==> src/rtl/clock_meter_pkg.sv <==
// Shared types and helpers for the clock period meter.
package clock_meter_pkg;

   typedef enum logic [1:0] {
      IDLE    = 2'd0,
      ARM     = 2'd1,
      MEASURE = 2'd2,
      STOPPED = 2'd3
   } meter_state_t;

   // Largest value representable in a counter of the given width.
   function automatic longint unsigned count_max(input int unsigned width);
      return (64'd1 << width) - 64'd1;
   endfunction

endpackage

==> src/rtl/sync_edge_detect.sv <==
// Synchronizes an asynchronous level and produces one-cycle rise/fall pulses.
module sync_edge_detect #(
   parameter int SYNC_STAGES = 2
) (
   input  logic clock,
   input  logic reset,
   input  logic async_in,
   output logic rise,
   output logic fall
);

   logic [SYNC_STAGES-1:0] sync_q;
   logic                   hist_q;
   logic                   sync_s;

   assign sync_s = sync_q[SYNC_STAGES-1];

   always_ff @(posedge clock or negedge reset) begin
      if (!reset) begin
         sync_q <= '0;
         hist_q <= 1'b0;
      end else begin
         sync_q <= {sync_q[SYNC_STAGES-2:0], async_in};
         hist_q <= sync_s;
      end
   end

   assign rise = sync_s & ~hist_q;
   assign fall = ~sync_s & hist_q;

endmodule

==> src/rtl/clock_period_meter.sv <==
// Measures period and high time of a slow asynchronous clock in system-clock cycles.
// Result handshake: a transfer happens on any cycle where result_valid and result_ready are both 1.
module clock_period_meter
   import clock_meter_pkg::*;
#(
   parameter int          COUNT_WIDTH = 24,
   parameter int          SYNC_STAGES = 2,
   parameter int unsigned TIMEOUT     = 10000000
) (
   input  logic                   clock,
   input  logic                   reset,
   input  logic                   meas_clock,
   input  logic                   enable,
   input  logic                   result_ready,
   output logic                   result_valid,
   output logic [COUNT_WIDTH-1:0] period,
   output logic [COUNT_WIDTH-1:0] high_time,
   output logic                   overrun,
   output logic                   stopped,
   output meter_state_t           state_dbg
);

   localparam logic [COUNT_WIDTH-1:0] COUNT_MAX = COUNT_WIDTH'(count_max(COUNT_WIDTH));
   localparam logic [COUNT_WIDTH-1:0] TIMEOUT_C = COUNT_WIDTH'(TIMEOUT);
   localparam logic [COUNT_WIDTH-1:0] ONE       = COUNT_WIDTH'(1);

   meter_state_t           state_q, state_d;
   logic [COUNT_WIDTH-1:0] counter_q, counter_d;
   logic [COUNT_WIDTH-1:0] hi_latch_q, hi_latch_d;
   logic [COUNT_WIDTH-1:0] period_q, period_d;
   logic [COUNT_WIDTH-1:0] high_time_q, high_time_d;
   logic                   valid_q, valid_d;
   logic                   overrun_q, overrun_d;
   logic                   stopped_q, stopped_d;
   logic [COUNT_WIDTH-1:0] counter_inc;
   logic                   complete;
   logic                   rise;
   logic                   fall;

   sync_edge_detect #(
      .SYNC_STAGES (SYNC_STAGES)
   ) u_edge (
      .clock    (clock),
      .reset    (reset),
      .async_in (meas_clock),
      .rise     (rise),
      .fall     (fall)
   );

   assign counter_inc = (counter_q == COUNT_MAX) ? counter_q : counter_q + ONE;

   always_ff @(posedge clock or negedge reset) begin
      if (!reset) begin
         state_q     <= IDLE;
         counter_q   <= '0;
         hi_latch_q  <= '0;
         period_q    <= '0;
         high_time_q <= '0;
         valid_q     <= 1'b0;
         overrun_q   <= 1'b0;
         stopped_q   <= 1'b0;
      end else begin
         state_q     <= state_d;
         counter_q   <= counter_d;
         hi_latch_q  <= hi_latch_d;
         period_q    <= period_d;
         high_time_q <= high_time_d;
         valid_q     <= valid_d;
         overrun_q   <= overrun_d;
         stopped_q   <= stopped_d;
      end
   end

   always_comb begin
      state_d     = state_q;
      counter_d   = counter_q;
      hi_latch_d  = hi_latch_q;
      period_d    = period_q;
      high_time_d = high_time_q;
      valid_d     = valid_q;
      overrun_d   = overrun_q;
      stopped_d   = stopped_q;
      complete    = 1'b0;

      if (valid_q && result_ready) begin
         valid_d = 1'b0;
      end

      // Disabling discards the measurement but keeps any pending result.
      if (!enable) begin
         state_d   = IDLE;
         counter_d = '0;
         stopped_d = 1'b0;
         overrun_d = 1'b0;
      end else begin
         unique case (state_q)
            IDLE: begin
               counter_d = '0;
               state_d   = ARM;
            end
            ARM: begin
               if (rise) begin
                  state_d   = MEASURE;
                  counter_d = ONE;
               end
            end
            MEASURE: begin
               if (fall) begin
                  hi_latch_d = counter_q;
               end
               // A rise on the timeout cycle still completes the period.
               if (rise) begin
                  complete  = 1'b1;
                  counter_d = ONE;
               end else begin
                  counter_d = counter_inc;
                  if (counter_q == TIMEOUT_C) begin
                     state_d   = STOPPED;
                     stopped_d = 1'b1;
                  end
               end
            end
            STOPPED: begin
               counter_d = counter_inc;
               if (rise) begin
                  state_d   = MEASURE;
                  counter_d = ONE;
                  stopped_d = 1'b0;
               end
            end
            default: state_d = IDLE;
         endcase
      end

      if (complete) begin
         period_d    = counter_q;
         high_time_d = hi_latch_q;
         valid_d     = 1'b1;
         if (valid_q && !result_ready) begin
            overrun_d = 1'b1;
         end
      end
   end

   assign result_valid = valid_q;
   assign period       = period_q;
   assign high_time    = high_time_q;
   assign overrun      = overrun_q;
   assign stopped      = stopped_q;
   assign state_dbg    = state_q;

endmodule

==> config.mk <==
export PLATFORM = ihp-sg13g2
export DESIGN_NAME = clock_period_meter
export DESIGN_NICKNAME = d
export VERILOG_FILES = /design/src/rtl/clock_meter_pkg.sv /design/src/rtl/sync_edge_detect.sv /design/src/rtl/clock_period_meter.sv
export SDC_FILE = /design/constraint.sdc
export NUM_CORES = 1
export LEC_CHECK = 0
export BUFFER_PORTS_ARGS = -buffer_cell sg13g2_buf_2
export CAP_MARGIN = 30
export CORE_AREA = 20 20 143 195
export CTS_CLUSTER_DIAMETER = 150
export DETAILED_ROUTE_END_ITERATION = 8
export DIE_AREA = 0 0 163 215
export PLACE_DENSITY = 0.61
export SYNTH_ARGS = -nofsm -noshare
export SYNTH_HDL_FRONTEND = slang
export SYNTH_SLANG_ARGS = --single-unit
==> constraint.sdc <==
create_clock -name clock -period 3.8 [get_ports clock]
set_clock_uncertainty 0.1 [all_clocks]
set_input_delay 0.19 -clock clock [delete_from_list [all_inputs] [get_ports clock]]
set_output_delay 0.19 -clock clock [all_outputs]
set_load 0.01 [all_outputs]
-- Word level (Yosys, flattened, before mapping)
Cells that the tools add are included.
- bits in registers: 104
- bits of input ports: 5
- output and inout bits: 53
- word-level logic and storage cells: 61
- $add $sub $neg: 1
- equal/unequal tests: 12
- multiplexer cells: 23
- bitwise logic cells: 4
- reduce and logical (&&, ||, !) cells: 11
- operator list (kind ; count):
    24-bit two-way mux ; 4
    24-bit one-hot mux with 3 select lines ; 1
    24-bit == test (second input constant) ; 2
    24-bit by 1-bit adder with 24-bit output (second input constant) ; 1
    1-bit two-way mux ; 12
    3-bit != test (second input constant) ; 4
    2-bit two-way mux ; 4
    2-bit one-hot mux with 3 select lines ; 1
    3-bit AND reduction ; 2
    2-bit == test (second input constant) ; 2
    4-bit != test (second input constant) ; 1
    4-bit AND reduction ; 1
    2-bit OR reduction ; 2
    3-bit by 1-bit != test with 1-bit output (second input constant) ; 1
    3-bit by 2-bit != test with 1-bit output (second input constant) ; 1
    1-bit AND ; 2
    2-bit by 1-bit == test with 1-bit output (second input constant) ; 1
    1-bit logical AND ; 2
    2-bit zero test ; 1
    1-bit NOT ; 2
    1-bit one-hot mux with 2 select lines ; 1
    2-bit AND reduction ; 1
    2-bit nonzero test ; 1
    1-bit zero test ; 1

-- Depth between registers and ports, before layout
Gate-level depths: netlist of run 1.
- depth in word-level cells: 6
- depth in mapped cells: 7
- mapped depth without buffers: 5

-- By module
A second synthesis of run 1 with hierarchy kept.
- cells, all modules: 384
- area, all modules: 8407.9 µm²
- by module, submodules not included (module ; instances ; cells an instance ; area each (µm²) ; seq. area each (µm²)):
    clock_period_meter ; 1 ; 379 ; 8242.8 ; 4947.9
    sync_edge_detect ; 1 ; 5 ; 165.1 ; 147.0

-- Worst setup path after synthesis of run 1
OpenSTA, ideal clock, no wires.
- kind: reg-to-reg
- start point: reg counter_q[5]
- end point: reg counter_q[23]
- setup time: 0.120 ns
- arrival: 1.232 ns
- required time: 3.580 ns
- path slack: 2.348 ns
- stages on the path, launching flop included: 6
- path buffers: 0
- clock period less this slack: 1.452 ns
- cells stage by stage: dfrbpq_1 nand4_1 nor4_2 nand4_1 o21ai_1 and4_1
- cells in the longest elaborated chain, start to end: 5
- elaborated cells between the ends (all ways): 8
- those cells by class: add/sub: 1; eq/ne: 2; mux: 4; reduce/logical: 1
- ends and longest elaborated chain (what ; RTL line ; source):
    start: declaration ; clock_period_meter.sv:28 ; logic [COUNT_WIDTH-1:0] counter_q, counter_d;
    start signal: assignment ; clock_period_meter.sv:64 ; counter_q <= counter_d;
    24-bit by 1-bit adder with 24-bit output ; clock_period_meter.sv:50 ; assign counter_inc = (counter_q == COUNT_MAX) ? counter_q : counter_q + ONE;
    24-bit two-way mux ; clock_period_meter.sv:50 ;
    24-bit two-way mux ; clock_period_meter.sv:112, clock_period_meter.sv:125 ;
    24-bit one-hot mux with 3 select lines ; clock_period_meter.sv:96 ; unique case (state_q)
    24-bit two-way mux ; clock_period_meter.sv:90 ; if (!enable) begin
Parallel ways exist; a longest one is shown, timed or not. The select of a mux whose other input is x is not followed.
A chain may end at the register's enable or synchronous reset.

-- Worst setup path in the final report of run 1
- start point: in enable
- end point: reg high_time_q[22], in the netlist high_time[22]
- cells in the longest elaborated chain, start to end: 1
- ends and longest elaborated chain (what ; RTL line ; source):
    start: declaration ; clock_period_meter.sv:13 ; input logic enable,
    1-bit two-way mux ; clock_period_meter.sv:90 ;
    end signal: assignment ; clock_period_meter.sv:67 ; high_time_q <= high_time_d;
    end: declaration ; clock_period_meter.sv:31 ; logic [COUNT_WIDTH-1:0] high_time_q, high_time_d;
No other way between the ends.

==> results.txt, run 1 <==
Status -> complete, but fails checks
Failing checks -> max-fanout violations
Via count -> 3166
DRC viols -> 0
Max-slew headroom -> 76.7%
Worst-skew pair later-pin latency -> 0.30 ns
Worst EP required -> 3.88 ns
Max Freq -> 511 MHz
Max-fanout violation count -> 1
Initial Util -> 39.7%
Port buffer count -> 57
Min-Delay Endpoint -> u_edge.sync_q[1]
Reg2reg path depth -> 5
First-pass GRT wire length -> 22700 µm
Setup bufs post-CTS -> 0
Die ar. -> 0.0350 mm²
Sequential Area -> 0.00509 mm²
Nets -> 485
RePlAce Congestion -> 0.494
Sequential fraction of the synthesis area -> 61.6%
Yosys top cell area share -> 61.6%
Crit path max fanout -> 8
Synth top cells by count -> dfrbpq_1 (104), mux2_1 (73), a21oi_1 (30)
Worst Path Arrival -> 2.04 ns
HPWL Detailed -> 10900 µm
Yosys warns -> 1
Drt wl/cell -> 30.1 µm
Initial DRT Pass Iterations -> 4
Final Critical Period -> 1.96 ns
H-tree lvl count -> 4
Largest net degree at the start of global routing -> 17
Mapped Area -> 0.00827 mm²
Filler cells -> 1167
Top FF cell, synth -> dfrbpq_1
Avg Cell Area, Syn -> 21.9 µm²
Min-delay src -> u_edge.sync_q[0]
TritonCTS Buffers -> 17
Die Y -> 215 µm
Power per Cell Area -> 255 mW/mm²
Post-synthesis cell count -> 378
Final core utilization -> 47.0%
Tap Count -> 0
Initial antenna violation count -> 0
Peak supply drop -> 3070 µV
Post-synthesis cell type count -> 28
Clk root buf -> buf_8
Worst R2R End -> high_time[22]
Seq cells post-synth -> 104
Max-cap violations -> 0
Final TNS setup -> 0 ns
Congestion Overflow GR -> 0
Fraction of final layout cells sized beyond drive strength 1 -> 16.3%
CP endpoint kind -> register
Crit start category -> input port
Slew @ Worst Pin -> 0.585 ns
Hold Crit Class -> reg2reg
Initial DRC count -> 115
Detail Route Antenna Nets -> 0
Reg2reg start -> state_dbg[1]
Unrepaired setup endpoints after global routing -> no
Area added between synthesis and finish -> 18.3%
Multi-input gate area -> 0.00290 mm²
Leak -> 753 nW
Final period util -> 51.5%
Vias in the first global route -> 3233
CTS tree -> built
Gr usage total -> 5.90%
Clk slew on worst S/H paths -> 0.03 ns
Rows -> 45
Synth area leaders -> dfrbpq_1 (62%), mux2_1 (16%), a21oi_1 (3.3%), o21ai_1 (2.2%), inv_1 (1.4%)
Final Hold Fails -> 0
Die X -> 163 µm
Vias per cell -> 6.51
Core Footprint -> 0.0208 mm²
Net Count, Synth -> 383
Clock buffer depth -> 2
Num Clock Sinks -> 104
Cell with the most instances after synthesis -> dfrbpq_1
DRT Wirelength -> 14600 µm
R2R Setup Slk -> 1.96 ns
Max-slew violation count -> 0
Final setup violating endpoints -> 0
Area leader, netlist -> dfrbpq_1
Worst Hold Depth -> 0
CP Class -> in2reg
ANT cells -> 0
Ports -> 58
==> layer usage <==
| metal | GRT usage, % | vias to the layer above | wire length [µm] |
|---|---|---|---|
| Metal5 | 0 | - | 0 |
| Metal4 | 0 | 0 | 447 |
| Metal3 | 8.68 | 75 | 6210 |
| Metal2 | 15.8 | 1447 | 7960 |
| Metal1 | - | 1644 | - |
==> flip-flops by register name (all words and copies together) (netlist names) <==
register	flops
counter_q	24
hi_latch_q	24
high_time	24
period	24
state_dbg	2
u_edge.sync_q	2
overrun	1
result_valid	1
stopped	1
u_edge.hist_q	1
==> through the flow <==
step	total power (W)	area, µm²	hold WS (ns)	setup slack, ns	instances
2_1_floorplan	0.00153	8270	0.0836	2.35	378
3_3_place_gp	0.00156	8930	0.0860	1.97	457
3_5_place_dp	0.00156	8930	0.0842	1.86	457
4_1_cts	0.00251	9770	0.00455	1.81	485
5_1_grt	0.00256	9790	0.0968	1.69	486
6_report	0.00250	9790	0.0924	1.84	486
==> cells by family after synthesis <==
| kind of cell | after synthesis | synth area share (%) |
|---|---|---|
| compound gates | 62 | 7.15 |
| simple gates | 98 | 11.9 |
| buf+inv | 41 | 3.40 |
| mux | 73 | 16.0 |
| flops | 104 | 61.6 |
==> critical path: stages <==
cell           delay [ns]
dlygate4sd3_1        0.35
buf_2                0.11
nand2_1              0.12
nor3_1               0.48
buf_1                0.31
buf_1                0.26
mux2_1               0.21
==> how the worst max path moves through the flow <==
stage | from | end | slack, ns | depth (start not counted)
final | enable | high_time[22] | 1.84 | 7
after detailed placement | enable | high_time[21] | 1.86 | 6
after floorplan | counter_q[5] | counter_q[23] | 2.35 | 5
after global placement | enable | period[18] | 1.97 | 6
after CTS | enable | high_time[22] | 1.81 | 7
after global routing | enable | high_time[16] | 1.69 | 7
==> cell type report <==
cell class | count | share of cell area [%]
Timing Repair Buffer | 102 | 8.99
Clock inverter | 8 | 0.445
Clock buffer | 17 | 7.66
Inverter | 22 | 1.22
Sequential cell | 104 | 52.1
Multi-Input combinational cell | 233 | 29.6
==> what timing repair did <==
action	CTS	global route
endpoints found under the hold margin	3	3
gates resized for setup	0	0
hold buffers	3	1
setup endpoints to repair	0	0
==> cells in the final DEF, fill, tap and decap left out, types with 13 or more instances in the layout <==
master / instances
mux2_1: 73
buf_2: 57
nand3_1: 13
buf_1: 41
buf_16: 16
dfrbpq_1: 104
o21ai_1: 20
a21oi_1: 30
inv_1: 30
nand2_1: 13
==> power by group <==
group | switching, W | internal [W]
Sequential | 0.00000414 | 0.00149
Combinational | 0.0000356 | 0.0000172
Clock | 0.000312 | 0.000636
Power figures use the tool's default switching activity.
==> inputs of run 2 (changes only) <==
--- a/config.mk
+++ b/config.mk
@@ -11,7 +11,7 @@
 export CTS_CLUSTER_DIAMETER = 150
 export DETAILED_ROUTE_END_ITERATION = 8
 export DIE_AREA = 0 0 163 215
-export PLACE_DENSITY = 0.61
+export PLACE_DENSITY = 0.63
 export SYNTH_ARGS = -nofsm -noshare
 export SYNTH_HDL_FRONTEND = slang
 export SYNTH_SLANG_ARGS = --single-unit
==> constraint.sdc (replaced) <==
create_clock -name clock -period 1.7 [get_ports clock]
set_clock_uncertainty 0.1 [all_clocks]
set_input_delay 0.085 -clock clock [delete_from_list [all_inputs] [get_ports clock]]
set_output_delay 0.085 -clock clock [all_outputs]
set_load 0.01 [all_outputs]
==> results.txt, run 2 (synthesis results as in run 1) <==
Setup WS pre-CTS -> 0.176 ns (-1.68 ns)
Peak supply drop -> 14600 µV (+380%)
Nets -> 504 (+3.9%)
CTS resizes -> 0 (unchanged)
Die X -> 163 µm (unchanged)
Worst R2R End -> counter_q[23]
Leak -> 744 nW (-1.2%)
Max-cap violations -> 0 (unchanged)
Clock buffer depth -> 2 (unchanged)
Detail Route Antenna Nets -> 0 (unchanged)
HPWL Detailed -> 11400 µm (+4.6%)
Design area -> 0.00994 mm² (+1.5%)
Final TNS setup -> 0 ns (unchanged)
Tap Count -> 0 (unchanged)
Status -> complete, but fails checks
Clk slew on worst S/H paths -> 0.03 ns (about the same)
Post-layout total power -> 0.00558 W (+120%)
CP Class -> reg2reg
Drt wl/cell -> 29.8 µm (-1.0%)
Max-slew violation count -> 0 (unchanged)
Gr usage total -> 6.11% (+0.21 points)
Hold Crit Class -> in2async
Final setup violating endpoints -> 0 (unchanged)
CTS tree -> built
Failing checks -> max-fanout violations
First-pass GRT wire length -> 23700 µm (+4.2%)
Crit start category -> register
Placed Area -> 0.00909 mm² (+1.9%)
Max-fanout violation count -> 1 (unchanged)
Final Hold Fails -> 0 (unchanged)
ANT cells -> 0 (unchanged)
Worst Path Arrival -> 1.65 ns (-0.39 ns)
H-tree lvl count -> 4 (unchanged)
Rows -> 45 (unchanged)
DRT Wirelength -> 15000 µm (+2.9%)
Final WS setup -> 0.127 ns (-1.72 ns)
Clk root buf -> buf_8
Unrepaired setup endpoints after global routing -> no
Ports -> 58 (unchanged)
Max-slew headroom -> 89.7% (+13 points)
TritonCTS Buffers -> 17 (unchanged)
Die ar. -> 0.0350 mm² (unchanged)
CP endpoint kind -> register
Worst EP required -> 1.78 ns (-2.10 ns)
Most frequent cells in the layout -> dfrbpq_1 (104), mux2_1 (73), buf_2 (60), buf_1 (57)
Setup bufs post-CTS -> 0 (unchanged)
Final period util -> 92.5%
Initial DRT Pass Iterations -> 4 (unchanged)
Most common cell after layout, fill and taps aside -> dfrbpq_1
Port buffer count -> 57 (unchanged)
Largest net degree at the start of global routing -> 17 (unchanged)
Via count -> 3259 (+2.9%)
Final core utilization -> 47.7% (+0.72 points)
Initial Util -> 39.7% (unchanged)
Power per Cell Area -> 562 mW/mm² (+120%)
Vias per cell -> 6.45 (-0.94%)
DRC viols -> 0 (unchanged)
Core Footprint -> 0.0208 mm² (unchanged)
Fraction of final layout cells sized beyond drive strength 1 -> 16.4% (+0.18 points)
Area added between synthesis and finish -> 20.1%
Max Freq -> 636 MHz
Reg2reg path depth -> 6 (+1)
R2R Setup Slk -> 0.13 ns (-1.83 ns)
Num Clock Sinks -> 104 (unchanged)
Crit path max fanout -> 8 (unchanged)
RePlAce Congestion -> 0.495 (+0.28%)
Die Y -> 215 µm (unchanged)
Reg2reg start -> counter_q[3]
Initial antenna violation count -> 0 (unchanged)
Slew @ Worst Pin -> 0.258 ns (-0.328 ns)
Final Critical Period -> 1.57 ns
Congestion Overflow GR -> 0 (unchanged)
Worst-skew pair later-pin latency -> 0.30 ns (about the same)
Vias in the first global route -> 3365 (+4.1%)
Initial DRC count -> 110 (-4.3%)
[run 2: cell count changes in the layout (fill, tap and decap cells not counted)]
cell / before / now
buf_1: 41 / 57
buf_8: 1 / 2
buf_2: 57 / 60
dlygate4sd3_1: 4 / 3
[run 2: repair_timing]
action                                  4_1_cts  5_1_grt
endpoints found under the hold margin         8        0
hold buffers                                  3        0
endpoints found under the setup margin        0        1
[run 2: layout make-up]
type,instances,area (µm²)
inverter,22,120
fill,1173,10900
clock inverter,8,43.5
timing repair buffer,121,1030
sequential,104,5090
clock buffer,17,749
multi-input combinational,233,2900
[run 2: worst max path at each step]
stage                  start             to
2_1_floorplan   counter_q[5]  counter_q[23]
3_3_place_gp    counter_q[3]  counter_q[23]
3_5_place_dp    counter_q[3]  counter_q[14]
4_1_cts         counter_q[3]  counter_q[23]
5_1_grt        counter_q[17]  counter_q[13]
6_report        counter_q[3]  counter_q[23]
[run 2: metal layers]
layer,routed length (µm),GRT usage (%)
Metal5,0,0
Metal4,532,0.184
Metal3,6320,8.82
Metal2,8180,16.4
[run 2: report_power, final]
part           switching, W  total, W  internal (W)
logic             0.0000773  0.000117     0.0000395
registers         0.0000138   0.00335       0.00333
clock network      0.000694   0.00212       0.00142
total              0.000785   0.00558       0.00479
[run 2: critical path, cell delays in order, from the launching register on]
cell      delay, ns
dfrbpq_1       0.26
nand4_1        0.18
buf_1          0.15
nor4_2         0.22
nand4_1        0.24
o21ai_1        0.14
and4_1         0.17
[run 2: stage by stage]
step	std cells	hold WS (ns)
2_1_floorplan	378	0.0172
3_3_place_gp	477	0.0770
3_5_place_dp	477	0.0767
4_1_cts	505	0.0927
5_1_grt	505	0.0938
6_report	505	0.0922
==> inputs of run 3 (changes only) <==
--- a/config.mk
+++ b/config.mk
@@ -11,7 +11,7 @@
 export CTS_CLUSTER_DIAMETER = 150
 export DETAILED_ROUTE_END_ITERATION = 8
 export DIE_AREA = 0 0 163 215
-export PLACE_DENSITY = 0.63
+export PLACE_DENSITY = 0.62
 export SYNTH_ARGS = -nofsm -noshare
 export SYNTH_HDL_FRONTEND = slang
 export SYNTH_SLANG_ARGS = --single-unit
==> results.txt, run 3 (synthesis results as in run 1) <==
R2R Setup Slk -> 0.17 ns (+0.04 ns)
Vias in the first global route -> 3397 (+0.95%)
First-pass GRT wire length -> 23400 µm (-0.94%)
Die X -> 163 µm (unchanged)
Crit start category -> register
Port buffer count -> 57 (unchanged)
Gr usage total -> 6.11% (about the same)
Detail Route Antenna Nets -> 0 (unchanged)
CTS resizes -> 0 (unchanged)
Max Freq -> 653 MHz (+2.6%)
Die Y -> 215 µm (unchanged)
Critical Path, Cell by Cell -> nand4_1 -> or4_1 -> nor3_2 -> nor2_2 -> buf_4 -> o21ai_1
Initial Util -> 39.7% (unchanged)
Clk root buf -> buf_8
Core Footprint -> 0.0208 mm² (unchanged)
Filler cells -> 1186 (+1.1%)
RePlAce Congestion -> 0.491 (-0.87%)
CP Class -> reg2reg
DRC viols -> 0 (unchanged)
Initial DRT Pass Iterations -> 4 (unchanged)
Num Clock Sinks -> 104 (unchanged)
Clk slew on worst S/H paths -> 0.03 ns (about the same)
Clock buffer depth -> 2 (unchanged)
Unrepaired setup endpoints after global routing -> no
Ports -> 58 (unchanged)
Fraction of final layout cells sized beyond drive strength 1 -> 16.9% (+0.49 points)
ANT cells -> 0 (unchanged)
Max-fanout violation count -> 1 (unchanged)
DRT Wirelength -> 15200 µm (+1.1%)
Most frequent cells in the layout -> dfrbpq_1 (104), mux2_1 (73), buf_2 (62), buf_1 (62)
Via count -> 3286 (+0.83%)
CP peak stage delay -> 0.32 ns (+0.06 ns)
Tap Count -> 0 (unchanged)
Congestion Overflow GR -> 0 (unchanged)
Power per Cell Area -> 557 mW/mm² (-0.78%)
Die ar. -> 0.0350 mm² (unchanged)
Vias per cell -> 6.39 (-0.94%)
Status -> complete, but fails checks
CP max-delay cell -> or4_1
Max-slew headroom -> 89.6% (-0.091 points)
Leak -> 736 nW (-1.0%)
Worst-skew pair later-pin latency -> 0.30 ns (about the same)
Layout Cells excl Fill -> 514 (+1.8%)
Max-cap violations -> 0 (unchanged)
Failing checks -> max-fanout violations
Nets -> 513 (+1.8%)
Slew @ Worst Pin -> 0.260 ns (+0.00229 ns)
Final Critical Period -> 1.53 ns (-0.0400 ns)
Worst Path Arrival -> 1.60 ns (-0.05 ns)
Drt wl/cell -> 29.6 µm (-0.64%)
CTS tree -> built
HPWL Detailed -> 11700 µm (+2.2%)
Final period util -> 90.2% (-2.4 points)
Final Hold Fails -> 0 (unchanged)
Area added between synthesis and finish -> 21.1%
Final TNS setup -> 0 ns (unchanged)
Largest net degree at the start of global routing -> 17 (unchanged)
Peak supply drop -> 8320 µV (-43%)
Max-slew violation count -> 0 (unchanged)
Final setup violating endpoints -> 0 (unchanged)
Most common cell after layout, fill and taps aside -> dfrbpq_1
CP endpoint kind -> register
Worst EP required -> 1.77 ns (about the same)
Initial antenna violation count -> 0 (unchanged)
Hold Crit Class -> in2async
Setup bufs post-CTS -> 0 (unchanged)
Crit path max fanout -> 8 (unchanged)
Cell Count Post-Placement -> 486 (+1.9%)
Rows -> 45 (unchanged)
Initial DRC count -> 149 (+35%)
TritonCTS Buffers -> 17 (unchanged)
H-tree lvl count -> 4 (unchanged)
run 3: changes by cell type in the layout (fill, tap and decap cells not counted), sizes merged:
cell  change
buf       +9
run 3: path summary, 6_finish.rpt:
kind | start | endpoint | cells past startpoint
min reg2reg | u_edge.sync_q[0] | u_edge.sync_q[1] | 0
min | reset | period[15] | 2
max reg2reg | counter_q[4] | counter_q[16] | 6
min in group clock | u_edge.sync_q[0] | u_edge.sync_q[1] | 0
max in group asynchronous | reset | high_time[10] | 4
max | counter_q[4] | counter_q[16] | 6
run 3: critical path, delay by kind of cell (launching register included):
family	cells	cell delay [ns]
DFF	1	0.24
and+or+nand+nor	4	0.86
buffers and inverters	1	0.13
AOI/OAI and AO/OA	1	0.08
run 3: through the flow:
stage	total power [W]	hold WS [ns]	instance area (µm²)	setup slack, ns	util [%]
3_3_place_gp	0.00349	0.0768	9180	0.221	44.1
2_1_floorplan	0.00342	0.0172	8270	0.248	-
3_5_place_dp	0.00349	0.0775	9180	0.179	44.1
6_report	0.00558	0.0457	10000	0.167	48.1
5_1_grt	0.00571	0.0481	10000	0.0424	48.1
4_1_cts	0.00562	0.0446	10000	0.159	48.1
run 3: repair_timing:
item / in CTS / in global routing
endpoints found under the hold margin: 8 / 0
hold buffers: 3 / 0
setup endpoints to repair: 0 / 0
run 3: power breakdown:
group / total, W / internal, W / switching [W]
Clock: 0.00212 / 0.00142 / 0.000694
Combinational: 0.000120 / 0.0000413 / 0.0000786
Sequential: 0.00335 / 0.00333 / 0.0000131
Total: 0.00558 / 0.00480 / 0.000786
run 3: area by class of cell:
class                           instances  area [µm²]  share of cell area, %
Sequential cell                       104        5090                   50.9
Multi-Input combinational cell        233        2900                   28.9
Timing Repair Buffer                  130        1110                   11.1
Clock buffer                           17         749                   7.48
Inverter                               22         120                   1.20
Clock inverter                          8        43.5                  0.435
run 3: per-layer routing:
| metal | part of all wire (%) | GRT usage (%) | vias to the layer above | wire [µm] |
|---|---|---|---|---|
| Metal1 | - | - | 1715 | - |
| Metal4 | 3.7 | 0.0262 | 2 | 566 |
| Metal3 | 42 | 8.85 | 86 | 6340 |
| Metal5 | 0.11 | 0 | - | 17 |
| Metal2 | 54 | 16.5 | 1483 | 8280 |
